## src/rtl/fetch_seq_pkg.sv

```systemverilog
// fetch_seq_pkg: opcode constants, sequencer state encoding and opcode class helpers
package fetch_seq_pkg;
  localparam logic [3:0] OP_JC    = 4'h0;
  localparam logic [3:0] OP_JNC   = 4'h1;
  localparam logic [3:0] OP_CMPI  = 4'h2;
  localparam logic [3:0] OP_CMPM  = 4'h3;
  localparam logic [3:0] OP_LIT   = 4'h4;
  localparam logic [3:0] OP_IN    = 4'h5;
  localparam logic [3:0] OP_LD    = 4'h6;
  localparam logic [3:0] OP_ST    = 4'h7;
  localparam logic [3:0] OP_JZ    = 4'h8;
  localparam logic [3:0] OP_JNZ   = 4'h9;
  localparam logic [3:0] OP_ADDI  = 4'hA;
  localparam logic [3:0] OP_ADDM  = 4'hB;
  localparam logic [3:0] OP_JMP   = 4'hC;
  localparam logic [3:0] OP_OUT   = 4'hD;
  localparam logic [3:0] OP_NANDI = 4'hE;
  localparam logic [3:0] OP_NANDM = 4'hF;
  localparam logic [1:0] S_FETCH = 2'd0;
  localparam logic [1:0] S_EXEC  = 2'd1;
  localparam logic [1:0] S_MEM   = 2'd2;
  localparam logic [1:0] S_HALT  = 2'd3;
  function automatic logic is_jump(input logic [3:0] op);
    return op inside {OP_JC, OP_JNC, OP_JZ, OP_JNZ, OP_JMP};
  endfunction
  function automatic logic is_mem(input logic [3:0] op);
    return op inside {OP_CMPM, OP_LD, OP_ST, OP_ADDM, OP_NANDM};
  endfunction
endpackage

```

## src/rtl/fetch_sequencer_jump_resolve.sv

```systemverilog
// jump_resolve: combinational branch-taken decision from opcode and registered flags
module jump_resolve
  import fetch_seq_pkg::*;
(
  input  logic [3:0] instr,
  input  logic       cflag,
  input  logic       zflag,
  output logic       taken
);
  assign taken = instr == OP_JMP || (instr == OP_JC && cflag) || (instr == OP_JNC && !cflag) ||
                 (instr == OP_JZ && zflag) || (instr == OP_JNZ && !zflag);
endmodule

```

## src/rtl/fetch_sequencer.sv

```systemverilog
// fetch_sequencer: program counter and fetch/execute FSM resolving two-byte jumps and memory ops
// Optional SEQ_HALT_EN: a taken JMP to its own first byte parks the sequencer in a halt state.
module fetch_sequencer
  import fetch_seq_pkg::*;
#(
  parameter int ADDR_W = 12,
  parameter logic [ADDR_W-1:0] RESET_PC = '0
) (
  input  logic              clk,
  input  logic              R,
  input  logic [7:0]        program_byte,
  input  logic [3:0]        instr,
  input  logic [3:0]        operando,
  input  logic              cflag,
  input  logic              zflag,
  output logic [ADDR_W-1:0] rom_addr,
  output logic              fetch_en,
  output logic              phase,
  output logic              exec_en,
  output logic [ADDR_W-1:0] data_addr,
  output logic              halted
);
  logic [1:0] state, state_n;
  logic [ADDR_W-1:0] pc, pc_n, pc_inc, data_addr_n, target;
  logic taken, halt_hit;
  jump_resolve u_jump (.instr(instr), .cflag(cflag), .zflag(zflag), .taken(taken));
  assign pc_inc = pc + ADDR_W'(1);
  // second instruction byte arrives on program_byte while in S_EXEC
  assign target = ADDR_W'({operando, program_byte});
`ifdef SEQ_HALT_EN
  assign halt_hit = instr == OP_JMP && target == pc - ADDR_W'(1);
  assign halted = state == S_HALT;
`else
  assign halt_hit = 1'b0;
  assign halted = 1'b0;
`endif
  assign rom_addr = pc;
  assign fetch_en = state == S_FETCH;
  assign phase = state != S_FETCH;
  assign exec_en = (state == S_EXEC && !is_jump(instr) && !is_mem(instr)) || state == S_MEM;
  always_comb begin
    state_n = state;
    pc_n = pc;
    data_addr_n = data_addr;
    case (state)
      S_FETCH: begin
        pc_n = pc_inc;
        state_n = S_EXEC;
      end
      S_EXEC: begin
        state_n = is_mem(instr) ? S_MEM : S_FETCH;
        if (is_jump(instr)) begin
          pc_n = taken ? target : pc_inc;
          state_n = taken && halt_hit ? S_HALT : S_FETCH;
        end else if (is_mem(instr)) begin
          pc_n = pc_inc;
          data_addr_n = target;
        end
      end
      S_MEM: state_n = S_FETCH;
      default: state_n = state;
    endcase
  end
  always_ff @(posedge clk or posedge R) begin
    if (R) begin
      state <= S_FETCH;
      pc <= RESET_PC;
      data_addr <= '0;
    end else begin
      state <= state_n;
      pc <= pc_n;
      data_addr <= data_addr_n;
    end
  end
endmodule

```

## config.mk

```make
export PLATFORM = asap7
export DESIGN_NAME = fetch_sequencer
export DESIGN_NICKNAME = d
export VERILOG_FILES = /design/src/rtl/fetch_seq_pkg.sv /design/src/rtl/fetch_sequencer_jump_resolve.sv /design/src/rtl/fetch_sequencer.sv
export SDC_FILE = /design/constraint.sdc
export NUM_CORES = 1
export LEC_CHECK = 0
export BUFFER_PORTS_ARGS = -buffer_cell BUFx3_ASAP7_75t_R
export CELL_PAD_IN_SITES_DETAIL_PLACEMENT = 0
export CELL_PAD_IN_SITES_GLOBAL_PLACEMENT = 1
export CORE_MARGIN = 1.2
export CORE_UTILIZATION = 30
export CORNER = BC
export CTS_CLUSTER_DIAMETER = 15
export DETAILED_ROUTE_END_ITERATION = 10
export PLACE_DENSITY = 0.63
export SLEW_MARGIN = 25
export SYNTH_ARGS = -nofsm -noshare
export SYNTH_HDL_FRONTEND = slang
export SYNTH_SLANG_ARGS = --single-unit
```

## constraint.sdc

```tcl
# times in ps, capacitances in fF
create_clock -name clk -period 430 [get_ports clk]
set_input_delay 86 -clock clk [delete_from_list [all_inputs] [get_ports clk]]
set_output_delay 86 -clock clk [all_outputs]
set_load 0.5 [all_outputs]
```

## asap7_excerpts/config.mk

```make
# From asap7/config.mk (excerpt)
# A value set with ?= is a default, which the design's own settings replace.
export DONT_USE_CELLS          = *x1p*_ASAP7* *xp*_ASAP7*
export DONT_USE_CELLS          += SDF* ICG*
export MIN_ROUTING_LAYER       ?= M2
export MIN_CLK_ROUTING_LAYER   ?= M4
export MAX_ROUTING_LAYER       ?= M7
```

## asap7_excerpts/tech.lef

```lef
# From asap7/lef/asap7_tech_1x_201209.lef (excerpt)
LAYER M1
  TYPE ROUTING ;
  DIRECTION VERTICAL ;
  PITCH 0.036 ;
  WIDTH 0.018 ;
END M1
LAYER M2
  TYPE ROUTING ;
  DIRECTION HORIZONTAL ;
  WIDTH 0.018 ;
  PITCH 0.045 0.036 ;
END M2
LAYER M3
  TYPE ROUTING ;
  DIRECTION VERTICAL ;
  PITCH 0.036 ;
  WIDTH 0.018 ;
END M3
LAYER M4
  TYPE ROUTING ;
  DIRECTION HORIZONTAL ;
  PITCH 0.048 ;
  WIDTH 0.024 ;
END M4
LAYER M5
  TYPE ROUTING ;
  DIRECTION VERTICAL ;
  PITCH 0.048 ;
  WIDTH 0.024 ;
END M5
LAYER M6
  TYPE ROUTING ;
  DIRECTION HORIZONTAL ;
  PITCH 0.064 ;
  WIDTH 0.032 ;
END M6
LAYER M7
  TYPE ROUTING ;
  DIRECTION VERTICAL ;
  PITCH 0.064 ;
  WIDTH 0.032 ;
  TYPE ROUTING ;
  DIRECTION VERTICAL ;
END M7
# From asap7/lef/asap7sc7p5t_28_R_1x_220121a.lef (excerpt)
SITE asap7sc7p5t
  CLASS CORE ;
  SIZE 0.054 BY 0.270 ;
END asap7sc7p5t
```

## asap7_excerpts/setRC.tcl

```tcl
# From asap7/setRC.tcl (excerpt)
# Resistance in kohm and capacitance in fF, per um of wire. Final timing uses extracted values instead.
set_layer_rc -layer M2 -resistance 4.62311E-02 -capacitance 1.84542E-01
set_layer_rc -layer M3 -resistance 3.63251E-02 -capacitance 1.53955E-01
set_layer_rc -layer M4 -resistance 2.03083E-02 -capacitance 1.89434E-01
set_layer_rc -layer M5 -resistance 1.93005E-02 -capacitance 1.71593E-01
set_layer_rc -layer M6 -resistance 1.18619E-02 -capacitance 1.76146E-01
set_layer_rc -layer M7 -resistance 1.25311E-02 -capacitance 1.47030E-01
set_wire_rc -signal -resistance 3.23151E-02 -capacitance 1.73323E-01
set_wire_rc -clock -resistance 5.13971E-02 -capacitance 1.44549E-01
```

## asap7_excerpts/cells.lib

```liberty
/* Excerpt of the cell library that the flow read, with its values unchanged. It holds, for a
   selection of cell families, the type with the most instances after synthesis of the first run. It
   also covers part of the worst setup path after layout of the first run. Some of that path's arcs
   have their delay table, with only the index points near the path's slews and loads. Of an arc's
   conditions, only those that set its delay on the path are kept. Further tables are examples, with
   their first few index points only. Units and nominal conditions, the same in each file, are given
   once. Everything else is left out. */
/* asap7/lib/NLDM/asap7sc7p5t_AO_RVT_FF_nldm_211120.lib.gz */
library (asap7sc7p5t_AO_RVT_FF_nldm_211120) {
  delay_model : table_lookup;
  capacitive_load_unit (1,ff);
  leakage_power_unit : "1pW";
  time_unit : "1ps";
  voltage_unit : "1V";
  nom_temperature : 0;
  nom_voltage : 0.77;
  operating_conditions (PVT_0P77V_0C) {
    process : 1;
    temperature : 0;
    voltage : 0.77;
  }
  lu_table_template (delay_template_7x7_x1) {
    variable_1 : input_net_transition;
    variable_2 : total_output_net_capacitance;
  }
  cell (AO21x1_ASAP7_75t_R) {
    area : 0.08748;
    pin (Y) {
      direction : output;
      function : "(A1 * A2) + (B)";
      timing () {
        related_pin : "A2";
        timing_sense : positive_unate;
        timing_type : combinational;
        cell_fall (delay_template_7x7_x1) {
          index_1 ("5, 10");
          index_2 ("0.72, 1.44");
          values ( \
            "13.5205, 15.6911", \
            "14.8948, 17.0571" \
          );
        }
      }
    }
    pin (A1) {
      direction : input;
      capacitance : 0.620008;
    }
    pin (A2) {
      direction : input;
      capacitance : 0.634173;
    }
    pin (B) {
      direction : input;
      capacitance : 0.634463;
    }
  }
}
/* asap7/lib/NLDM/asap7sc7p5t_INVBUF_RVT_FF_nldm_220122.lib.gz */
library (asap7sc7p5t_INVBUF_RVT_FF_nldm_211120) {
  lu_table_template (delay_template_7x7_x1) {
    variable_1 : input_net_transition;
    variable_2 : total_output_net_capacitance;
  }
  cell (BUFx3_ASAP7_75t_R) {
    area : 0.08748;
    pin (Y) {
      direction : output;
      function : "A";
      timing () {
        related_pin : "A";
        timing_sense : positive_unate;
        timing_type : combinational;
        cell_fall (delay_template_7x7_x1) {
          index_1 ("5, 10");
          index_2 ("1.44, 2.88");
          values ( \
            "12.1753, 13.7857", \
            "13.7892, 15.4008" \
          );
        }
      }
    }
    pin (A) {
      direction : input;
      capacitance : 0.693513;
    }
  }
  cell (INVx1_ASAP7_75t_R) {
    area : 0.04374;
    leakage_power () {
      value : 32.6162;
    }
    pin (Y) {
      direction : output;
      function : "!A";
      timing () {
        related_pin : "A";
        timing_sense : negative_unate;
        timing_type : combinational;
        cell_fall (delay_template_7x7_x1) {
          index_1 ("40, 80");
          index_2 ("1.44, 2.88");
          values ( \
            "13.0167, 18.6943", \
            "16.525, 24.021" \
          );
        }
      }
    }
    pin (A) {
      direction : input;
      capacitance : 0.683716;
    }
  }
}
/* asap7/lib/NLDM/asap7sc7p5t_OA_RVT_FF_nldm_211120.lib.gz */
library (asap7sc7p5t_OA_RVT_FF_nldm_211120) {
  lu_table_template (delay_template_7x7_x1) {
    variable_1 : input_net_transition;
    variable_2 : total_output_net_capacitance;
  }
  cell (OA211x2_ASAP7_75t_R) {
    area : 0.11664;
    pin (Y) {
      direction : output;
      function : "(A1 * B * C) + (A2 * B * C)";
      timing () {
        related_pin : "B";
        timing_sense : positive_unate;
        timing_type : combinational;
        when : "(A1 * A2 * C)";
        cell_fall (delay_template_7x7_x1) {
          index_1 ("5, 10, 20");
          index_2 ("1.44, 2.88");
          values ( \
            "25.5709, 28.4498", \
            "27.1545, 30.0301", \
            "30.2822, 33.1619" \
          );
        }
      }
    }
    pin (A1) {
      direction : input;
      capacitance : 0.541166;
    }
    pin (A2) {
      direction : input;
      capacitance : 0.570419;
    }
    pin (B) {
      direction : input;
      capacitance : 0.437017;
    }
    pin (C) {
      direction : input;
      capacitance : 0.447261;
    }
  }
}
/* asap7/lib/NLDM/asap7sc7p5t_SIMPLE_RVT_FF_nldm_211120.lib.gz */
library (asap7sc7p5t_SIMPLE_RVT_FF_nldm_250407) {
  cell (NAND2x1_ASAP7_75t_R) {
    area : 0.08748;
    cell_leakage_power : 73.0228;
    leakage_power () {
      value : 73.0228;
    }
    pin (Y) {
      direction : output;
      function : "(!A) + (!B)";
    }
    pin (A) {
      direction : input;
      capacitance : 1.07898;
    }
    pin (B) {
      direction : input;
      capacitance : 1.08055;
    }
  }
}
/* asap7/lib/NLDM/asap7sc7p5t_SEQ_RVT_FF_nldm_220123.lib */
library (asap7sc7p5t_SEQ_RVT_FF_nldm_220123) {
  lu_table_template (delay_template_7x7) {
    variable_1 : input_net_transition;
    variable_2 : total_output_net_capacitance;
  }
  power_lut_template (passive_power_template_7x1) {
    variable_1 : input_transition_time;
  }
  cell (DFFASRHQNx1_ASAP7_75t_R) {
    area : 0.37908;
    leakage_power () {
      value : 190.671;
    }
    pin (QN) {
      direction : output;
      function : "IQN";
      timing () {
        related_pin : "CLK";
        timing_sense : non_unate;
        timing_type : rising_edge;
        cell_rise (delay_template_7x7) {
          index_1 ("20, 40");
          index_2 ("5.76, 11.52");
          values ( \
            "60.2201, 76.7139", \
            "64.1477, 80.6348" \
          );
        }
      }
    }
    pin (CLK) {
      direction : input;
      capacitance : 0.503152;
      internal_power () {
        when : "(!D * !RESETN * !SETN * !QN)";
        rise_power (passive_power_template_7x1) {
          index_1 ("5, 10");
          values ( \
            "0.3345, 0.32966" \
          );
        }
      }
    }
    pin (D) {
      direction : input;
      capacitance : 0.623429;
    }
    pin (RESETN) {
      direction : input;
      capacitance : 0.802909;
    }
    pin (SETN) {
      direction : input;
      capacitance : 1.16446;
    }
    ff (IQN,IQNN) {
      clear : "!SETN";
      clocked_on : "CLK";
      next_state : "!D";
      preset : "!RESETN";
    }
  }
}
```

* The excerpt's cells in the synthesized netlist of the first run *
cells by type
  library cell      count  area of all instances (µm²)
  INVx1             34     1.487
  DFFASRHQNx1       26     9.856
  NAND2x1           18     1.575
  AO21x1            16     1.400
  OA211x2           11     1.283
  other types (22)  69     6.853
  all cells         174    22.453

* Slew, load and delay along the final worst setup path of the first run *
Extracted parasitics: loads include the wires, and delays are computed at the effective capacitance, not at the whole load.

launch
  path type = register to output
  clock arrival at the launching flip-flop = 37.2 ps

arc by arc
  library cell  pins       edge in and out  input wire delay (ps)  input transition (ps)  fanout  load capacitance (fF)  arc delay (ps)
  DFFASRHQNx1   CLK to QN  rise to rise     0.0                    32.5                   7       6.39                   64.1
  INVx1         A to Y     rise to fall     1.0                    48.7                   3       1.77                   15.1
  OA211x2       B to Y     fall to fall     0.1                    19.6                   2       1.14                   29.5
  AO32x1        B1 to Y    fall to fall     0.1                    10.3                   1       0.77                   22.0
  AO21x1        A2 to Y    fall to fall     0.1                    8.9                    1       0.80                   14.8
  BUFx3         A to Y     fall to fall     0.0                    8.3                    1       0.65                   12.3

at the end point
  arrival = 196.4 ps
  data required time = 344.0 ps
  setup slack = 147.6 ps

==> impl_metrics.py, run 1 <==
metrics = {
    "sta": {
        "worst_pin_slew_ps": 168,
        "timing.final.crit_share": 0.657,
        "drv_slew": 0,
        "setup_viol": 0,
        "maxSlewHeadroom": 0.476,
        "holdWs_ps": 48.3,
        "fmax_mhz": 3540,
        "min_period_ps": 282,
        "fin_skew_ps": 3.18,
        "rsz0062_at_grt": "no",
        "setup_slack_ps": 148,
        "hold_viol": 0,
        "setup-tns-final_ps": 0,
    },
    "setup_path": {
        "reg2reg_depth": 6,
        "arrival_ps": 196,
        "cp-endpoint": "exec_en",
        "endpoint_kind": "primary output",
        "startpoint": "state[0]",
        "reg2reg_to": "rom_addr[7]",
        "reg2reg_from": "state[0]",
        "cp-start-kind": "register",
        "crit_fanout": 7,
        "crit_type": "register to primary output",
        "ff2ff_setup_slack_ps": 152,
        "critical_path_required_ps": 344,
    },
    "synth": {
        "ys_ff_latch": 26,
        "ys_seq_area_frac": 0.439,
        "yosysUniqueCellTypes": 27,
        "yosys_most_used_dff": "DFFASRHQNx1",
        "syn-cell-area_um2": 22.5,
        "synth_area_per_cell_um2": 0.129,
        "yosysWarnings": 1,
        "ys_async_sr_fraction": 1.00,
        "netlist_instances": 174,
    },
    "clock_network": {
        "clk_transition_reported_paths_ps": 32,
        "insertion_delay_ps": 37,
        "ctsResizeCount": 0,
        "numCtsBuffers": 3,
        "clock_sinks": 26,
        "post-cts-setup-buffers": 0,
        "root_buffer": "BUFx2",
        "cts_tree": "built",
        "hold_buffers": 0,
        "cts-htree-levels": 1,
        "clockBufferDepth": 2,
    },
    "place": {
        "io_buffers": 46,
        "dpl_cell_area_um2": 28.6,
        "dp_slack_ps": 127,
        "place_inst": 298,
        "gp_congestion": 0.535,
        "hpwl_um": 359,
    },
    "worst_hold_path": {
        "hp-class": "register to register",
    },
    "drt": {
        "drc": 0,
        "via_count": 1771,
        "first_pass_iters": 2,
        "wl_per_cell_um": 1.59,
        "vias_per_cell": 5.86,
        "dr.first_iter.drc_count": 58,
        "wirelength_um": 481,
        "antenna_left": 0,
    },
    "job": {
        "drv_cap": 0,
    },
    "final_layout": {
        "n_antenna_cell": 0,
        "final_area_um2": 29.0,
        "final_core_util": 0.404,
        "area_delta_synth_final_pct": 29.4,
        "stdcell_count": 302,
        "drive_gt1_frac": 0.354,
        "final_nets": 261,
        "fill_cells": 422,
    },
    "pwr": {
        "switching_share": 0.354,
        "clockPowerShare": 0.096,
        "power.density_nw_per_um2": 17200,
        "p_leak_nw": 14.7,
        "combPwrFrac": 0.511,
        "ir_drop_v": 0.00261,
        "p_seq_frac": 0.393,
        "power_mw": 0.501,
        "p_sw_mw": 0.177,
        "p_int_mw": 0.323,
    },
    "grt": {
        "grt_pass1_wl_um": 780,
        "grtUsageTotal": 0.0486,
        "grt_overflow": 0,
        "grt_pass1_vias": 1634,
        "grt_max_degree": 27,
    },
    "die": {
        "io-pin-count": 48,
        "chipHeight_um": 11.1,
        "die_area_um2": 122,
        "die_width_um": 11.1,
        "core_um2": 71.9,
        "rows": 31,
        "initial_core_util": 0.312,
    },
    "run_status": {
        "status": "complete, no violations",
    },
}
## synth_stat cells, types with 2 or more instances
library cell | instances | share of area
INVx1 | 34 | 0.066
OA211x2 | 11 | 0.057
OR2x2 | 5 | 0.019
OA21x2 | 12 | 0.055
BUFx2 | 8 | 0.026
OR4x1 | 3 | 0.014
AOI21x1 | 2 | 0.010
DFFASRHQNx1 | 26 | 0.44
AO221x1 | 3 | 0.019
AND2x2 | 3 | 0.012
OR3x1 | 15 | 0.058
AND4x1 | 2 | 0.0091
NAND2x1 | 18 | 0.070
AO21x1 | 16 | 0.062
OAI21x1 | 4 | 0.021
## layer usage
| layer | share of wire | wire length [µm] | GRT usage |
|---|---|---|---|
| M4 | 0.094 | 45 | 0.0222 |
| M2 | 0.44 | 214 | 0.117 |
| M6 | 0 | 0 | 0 |
| M7 | 0 | 0 | 0 |
| M3 | 0.41 | 197 | 0.0831 |
| M5 | 0.048 | 23 | 0.0179 |
## critical path, cell delays in order (launching register included)
cell,delay (ps)
DFFASRHQNx1,64
INVx1,15
OA211x2,30
AO32x1,22
AO21x1,15
BUFx3,12
## registers in the layout (all words and copies together) (netlist names)
name	cells
rom_addr	12
state	2
data_addr	12
## worst min path at each step
stage / endpoint / slack (ps) / startpoint / cells past startpoint
2_1_floorplan: state[1] / 47 / state[1] / 1
3_3_place_gp: data_addr[2] / 48 / data_addr[2] / 2
3_5_place_dp: data_addr[11] / 48 / data_addr[11] / 2
4_1_cts: state[1] / 49 / state[1] / 1
5_1_grt: state[1] / 51 / state[1] / 1
6_report: state[1] / 48 / state[1] / 1
## power groups by stage
stage | combinational [mW] | clock [mW] | sequential, mW
2_1_floorplan | 0.182 | 0 | 0.191
3_3_place_gp | 0.259 | 0 | 0.200
3_5_place_dp | 0.258 | 0 | 0.200
4_1_cts | 0.259 | 0.0493 | 0.197
5_1_grt | 0.272 | 0.0521 | 0.201
6_report | 0.256 | 0.0482 | 0.197
## logic make-up (layout without fill, tap and decap cells)
kind of cell / after synthesis / count (layout) / share of synthesized area
and+or+nand+nor: 52 / 52 / 0.216
AOI/OAI and AO/OA: 50 / 50 / 0.236
buffers and inverters: 43 / 84 / 0.0987
DFF: 26 / 26 / 0.439
other: 2 / 27 / 0.00390
xor gates and xnor gates: 1 / 1 / 0.00714
## final cells by class
type / count / area [µm²] / share of cell area
clock buffer: 4 / 0.394 / 0.0136
inverter: 34 / 1.49 / 0.0512
multi-input combinational: 103 / 10.3 / 0.354
sequential: 26 / 9.86 / 0.339
tap: 62 / 1.81 / 0.0622
tie: 27 / 1.18 / 0.0407
timing repair buffer: 46 / 4.02 / 0.139
## placed cells by master (no fill, tap or decap), drive strengths merged
cell type,count
AOI21,2
TIELO,1
AND2,3
OA211,11
OR5,2
BUF,50
AO32,1
OA21,12
NOR2,1
XNOR2,1
NAND2,18
TIEHI,26
DFFASRHQN,26
AND4,2
OR3,16
INV,34
AO21,16
NOR3,1
AO221,3
OR2,6
OAI21,4
AO22,1
OR4,3
(Power assumes the default switching activity.)
==> run 2: changes to the inputs <==
Settings changed: ABC_AREA set to 1, PLACE_DENSITY 0.63 to 0.64.
Clock period 430 ps to 239 ps, I/O delays scaled along.
==> run 2 against run 1 <==
Against the previous run:
- register-to-register slack lost 110 ps
- power increased by 110%
- utilization down 1.4 points
- global-route usage decreased by 0.26 points
- flip-flop and latch count is the same
- critical path depth did not move
- wire length is 8.1% higher
- via count up 1.6%
- sequential power grew 70%
- sequential share of layout area down 4.6 points
- count of clock-buffer cells in the layout down 1
==> impl_metrics.py, run 2 <==
metrics = {
    "sta": {
        "holdWs_ps": 18.9,
        "rsz0062_at_grt": "no",
        "fmax_mhz": 4480,
        "drv_slew": 0,
        "fin_skew_ps": 3.89,
        "worst_pin_slew_ps": 91.8,
        "timing.final.crit_share": 0.935,
        "hold_viol": 0,
        "setup_viol": 0,
        "min_period_ps": 223,
        "maxSlewHeadroom": 0.713,
        "setup-tns-final_ps": 0,
    },
    "die": {
        "io-pin-count": 48,
        "die_width_um": 11.9,
        "die_area_um2": 141,
        "core_um2": 86.3,
        "initial_core_util": 0.313,
        "rows": 34,
        "chipHeight_um": 11.9,
    },
    "pwr": {
        "p_leak_nw": 16.6,
        "power_mw": 1.07,
        "ir_drop_v": 0.00504,
        "power.density_nw_per_um2": 32000,
    },
    "setup_path": {
        "crit_fanout": 4,
        "crit_path_max_incr_delay_ps": 54,
        "worst-path-buf-inv": 2,
        "arrival_ps": 176,
        "crit_type": "register to primary output",
        "cp_slowest_cell": "DFFASRHQNx1",
        "crit_chain": "INVx1 > NAND2x1 > NOR2x2 > AO22x1 > BUFx3",
        "cp-start-kind": "register",
        "critical_path_required_ps": 191,
        "endpoint_kind": "primary output",
        "cp_top_family": "flip-flops",
    },
    "synth": {
        "ys_async_sr_fraction": 1.00,
        "synth_most_common_cell": "NOR2x1",
        "yosysWarnings": 1,
        "syn-cell-area_um2": 27.0,
        "yosys.area.top_type": "DFFASRHQNx1",
        "synthTopCellsByArea": "DFFASRHQNx1 37%, NOR2x1 12%, OAI21x1 11%",
        "yosysTopAreaCellShare": 0.365,
        "netlist_instances": 209,
        "synth_commonest_cells": "38 x NOR2x1, 37 x INVx1, 26 x DFFASRHQNx1, 26 x OAI21x1, 15 x AO21x1",
        "synth_area_per_cell_um2": 0.129,
        "yosysUniqueCellTypes": 25,
        "ys_ff_latch": 26,
        "yosys_most_used_dff": "DFFASRHQNx1",
        "ys_seq_area_frac": 0.365,
    },
    "clock_network": {
        "hold_buffers": 0,
        "cts_tree": "built",
        "numCtsBuffers": 3,
        "root_buffer": "BUFx2",
        "post-cts-setup-buffers": 0,
        "clock_sinks": 26,
        "insertion_delay_ps": 39,
        "clockBufferDepth": 2,
        "ctsResizeCount": 0,
        "cts-htree-levels": 1,
        "clk_transition_reported_paths_ps": 35,
    },
    "worst_hold_path": {
        "hp-class": "input pin to register",
    },
    "place": {
        "gp_congestion": 0.521,
        "dpl_cell_area_um2": 33.3,
        "hpwl_um": 425,
        "io_buffers": 46,
    },
    "final_layout": {
        "final_area_um2": 33.6,
        "n_antenna_cell": 0,
        "mostFrequentLayoutCells": "50 x BUFx3, 38 x NOR2x1, 37 x INVx1",
        "area_delta_synth_final_pct": 24.5,
        "final_nets": 299,
        "drive_gt1_frac": 0.295,
        "final_common_cell": "BUFx3",
    },
    "grt": {
        "grt_pass1_vias": 1773,
        "grt_overflow": 0,
        "grtUsageTotal": 0.0460,
        "grt_max_degree": 27,
        "grt_pass1_wl_um": 827,
    },
    "drt": {
        "dr.first_iter.drc_count": 20,
        "route.m4.wl_um": 41,
        "via_count": 1799,
        "drc": 0,
        "wirelength_um": 520,
        "wl_per_cell_um": 1.50,
        "vias_per_cell": 5.20,
        "wl_m2_um": 203,
        "first_pass_iters": 2,
        "antenna_left": 0,
        "dr_wl_m3_um": 251,
    },
    "run_status": {
        "status": "complete, no violations",
    },
    "job": {
        "drv_cap": 0,
    },
}
## run 2: metal layers
metal,global-route usage,part of all wire
M2,0.101,0.39
M3,0.0950,0.48
M4,0.0112,0.079
M5,0.0160,0.046
M6,0,0
M7,0,0
## run 2: stage by stage
stage | std cells | setup WS, ps | utilization
after global placement | 342 | 43.8 | 0.386
after global routing | 346 | 8.92 | 0.390
after floorplan | 234 | 55.5 | -
after CTS | 346 | 15.2 | 0.390
after detailed placement | 342 | 42.0 | 0.386
final | 346 | 15.7 | 0.390
## run 2: path summary, 6_finish.rpt
path	startpoint	to	slack [ps]	cells past startpoint
max	state[0]	exec_en	16	5
min in group asynchronous	R	data_addr[11]	24	3
min reg2reg	data_addr[6]	data_addr[6]	54	2
min	program_byte[0]	data_addr[0]	19	2
max in group asynchronous	R	rom_addr[1]	196	3
max reg2reg	rom_addr[0]	rom_addr[11]	43	7
## run 2: cell families after synthesis
| kind of cell | synth area share |
|---|---|
| buffers and inverters | 0.106 |
| AOI/OAI and AO/OA | 0.209 |
| xor gates and xnor gates | 0.0535 |
| other | 0.00324 |
| and+or+nand+nor | 0.263 |
| DFF | 0.365 |
## run 2: area by class of cell
cell class                      instances  area [µm²]
Multi-Input combinational cell        132        14.2
Clock inverter                          1      0.0729
Clock buffer                            3       0.219
Inverter                               39        1.75
Tie cell                               27        1.18
Fill cell                             483        52.6
Sequential cell                        26        9.86
Timing Repair Buffer                   50        4.37
Tap cell                               68        1.98
## run 2: report_power, final
part	total (mW)	internal (mW)	switching [mW]
Combinational	0.667	0.322	0.344
Sequential	0.335	0.271	0.0639
Clock	0.0736	0.0199	0.0537
## run 2: worst reg2reg max path: stages, from the launching register on
cell and delay [ps]:
DFFASRHQNx1 58, NOR2x1 21, NAND2x1 26, NOR2x1 17, NAND2x1 16, XOR2x2 26
NOR2x1 8, OAI21x1 11
==> run 3: changes to the inputs <==
Settings changed: PLACE_DENSITY 0.64 to 0.62, SLEW_MARGIN 25 to not set.
Clock period 239 ps to 260 ps, I/O delays scaled along.
==> run 3 against run 2 <==
Against the previous run:
- clock skew decreased by 0.66 ps
- combinational power decreased by 8.4%
- worst setup slack better by 19 ps
- power fell by 8.4%
- non-clock buffer count fell by 2
- design area is 0.52% lower
- clock power shrank 9.5%
==> impl_metrics.py, run 3 (synthesis gave the netlist of run 2 again) <==
metrics = {
    "run_status": {
        "status": "complete, no violations",
    },
    "job": {
        "drv_cap": 0,
    },
    "pwr": {
        "combPwrFrac": 0.620,
        "switching_share": 0.428,
        "power.density_nw_per_um2": 29400,
        "ir_drop_v": 0.00467,
        "p_sw_mw": 0.422,
        "clockPowerShare": 0.068,
        "p_seq_frac": 0.312,
        "p_int_mw": 0.563,
        "p_leak_nw": 16.5,
    },
    "clock_network": {
        "hold_buffers": 0,
        "clockBufferDepth": 2,
        "ctsResizeCount": 0,
        "post-cts-setup-buffers": 0,
        "clk_transition_reported_paths_ps": 33,
        "cts_tree": "built",
        "root_buffer": "BUFx2",
        "insertion_delay_ps": 38,
        "numCtsBuffers": 3,
        "clock_sinks": 26,
        "cts-htree-levels": 1,
    },
    "grt": {
        "grt_pass1_wl_um": 818,
        "grt_overflow": 0,
        "grt_pass1_vias": 1767,
        "grt_max_degree": 27,
        "grtUsageTotal": 0.0457,
    },
    "drt": {
        "antenna_left": 0,
        "wl_per_cell_um": 1.49,
        "dr.first_iter.drc_count": 38,
        "via_count": 1770,
        "route.m4.wl_um": 42,
        "drc": 0,
        "wirelength_um": 511,
        "first_pass_iters": 3,
        "dr_wl_m3_um": 245,
        "vias_per_cell": 5.15,
        "dr.max_layer_used": "M5",
        "wl_m2_um": 195,
    },
    "final_layout": {
        "n_antenna_cell": 0,
        "multi_input_area_um2": 14.2,
        "final_common_cell": "BUFx3",
        "fill_cells": 468,
        "mostFrequentLayoutCells": "48 x BUFx3, 38 x NOR2x1, 37 x INVx1",
        "area_delta_synth_final_pct": 23.9,
        "final_nets": 297,
        "drive_gt1_frac": 0.290,
        "register_area_um2": 9.86,
    },
    "die": {
        "die_area_um2": 141,
        "die_width_um": 11.9,
        "initial_core_util": 0.313,
        "rows": 34,
        "io-pin-count": 48,
        "core_um2": 86.3,
        "chipHeight_um": 11.9,
    },
    "setup_path": {
        "arrival_ps": 173,
        "crit_type": "register to primary output",
        "cp-start-kind": "register",
        "endpoint_kind": "primary output",
        "critical_path_required_ps": 208,
        "crit_fanout": 4,
    },
    "place": {
        "hpwl_um": 419,
        "io_buffers": 46,
        "gp_congestion": 0.514,
    },
    "worst_hold_path": {
        "hp-class": "input pin to register",
    },
    "sta": {
        "holdWs_ps": 23.5,
        "setup_viol": 0,
        "maxSlewHeadroom": 0.488,
        "min_period_ps": 225,
        "drv_slew": 0,
        "fmax_mhz": 4450,
        "rsz0062_at_grt": "no",
        "hold_viol": 0,
        "worst_pin_slew_ps": 164,
        "setup-tns-final_ps": 0,
        "fin_skew_ps": 3.23,
        "timing.final.crit_share": 0.865,
    },
}
==> run 3: cell types whose count changed in the layout (fill, tap and decap cells not counted) <==
cell	change
BUFx3	-2
==> run 3: power groups by stage <==
stage	clock, mW	combinational, mW	sequential [mW]
6_report	0.0666	0.611	0.307
5_1_grt	0.0730	0.647	0.313
3_5_place_dp	0	0.620	0.313
2_1_floorplan	0	0.481	0.307
4_1_cts	0.0695	0.621	0.308
3_3_place_gp	0	0.619	0.313
==> run 3: layout make-up <==
class	instances	share of cell area
Clock inverter	1	0.00218
Timing Repair Buffer	48	0.126
Multi-Input combinational cell	132	0.424
Sequential cell	26	0.295
Inverter	39	0.0523
Clock buffer	3	0.00654
Tie cell	27	0.0353
Tap cell	68	0.0593
==> run 3: worst paths after layout <==
check | startpoint | end | slack (ps) | cells after the start
setup / recovery | state[0] | exec_en | 35 | 5
hold / removal | program_byte[0] | rom_addr[0] | 23 | 3
setup reg to reg | rom_addr[0] | rom_addr[11] | 58 | 7
hold reg to reg | data_addr[6] | data_addr[6] | 54 | 2
max in group asynchronous | R | state[1] | 183 | 2
min in group asynchronous | R | data_addr[8] | 49 | 2
==> run 3: metrics by stage <==
stage	instances	setup slack, ps	cell area, µm²	util	total power [mW]
after detailed placement	340	51.9	33.2	0.384	0.933
final	344	35.1	33.4	0.388	0.985
after floorplan	234	72.3	28.1	-	0.788
after global placement	340	52.9	33.2	0.384	0.932
after global routing	344	25.9	33.4	0.388	1.03
after CTS	344	32.4	33.4	0.388	0.999
==> run 3: critical path, cell delays in order (launching register included) <==
cell and delay [ps]:
DFFASRHQNx1 54, INVx1 13, NAND2x1 20, NOR2x2 14, AO22x1 20, BUFx3 13
==> run 3: layer usage <==
layer | vias up | GRT usage
M1 | 738 | -
M2 | 944 | 0.0978
M3 | 63 | 0.0939
M4 | 25 | 0.0132
M5 | 0 | 0.0172
M6 | 0 | 0
M7 | - | 0
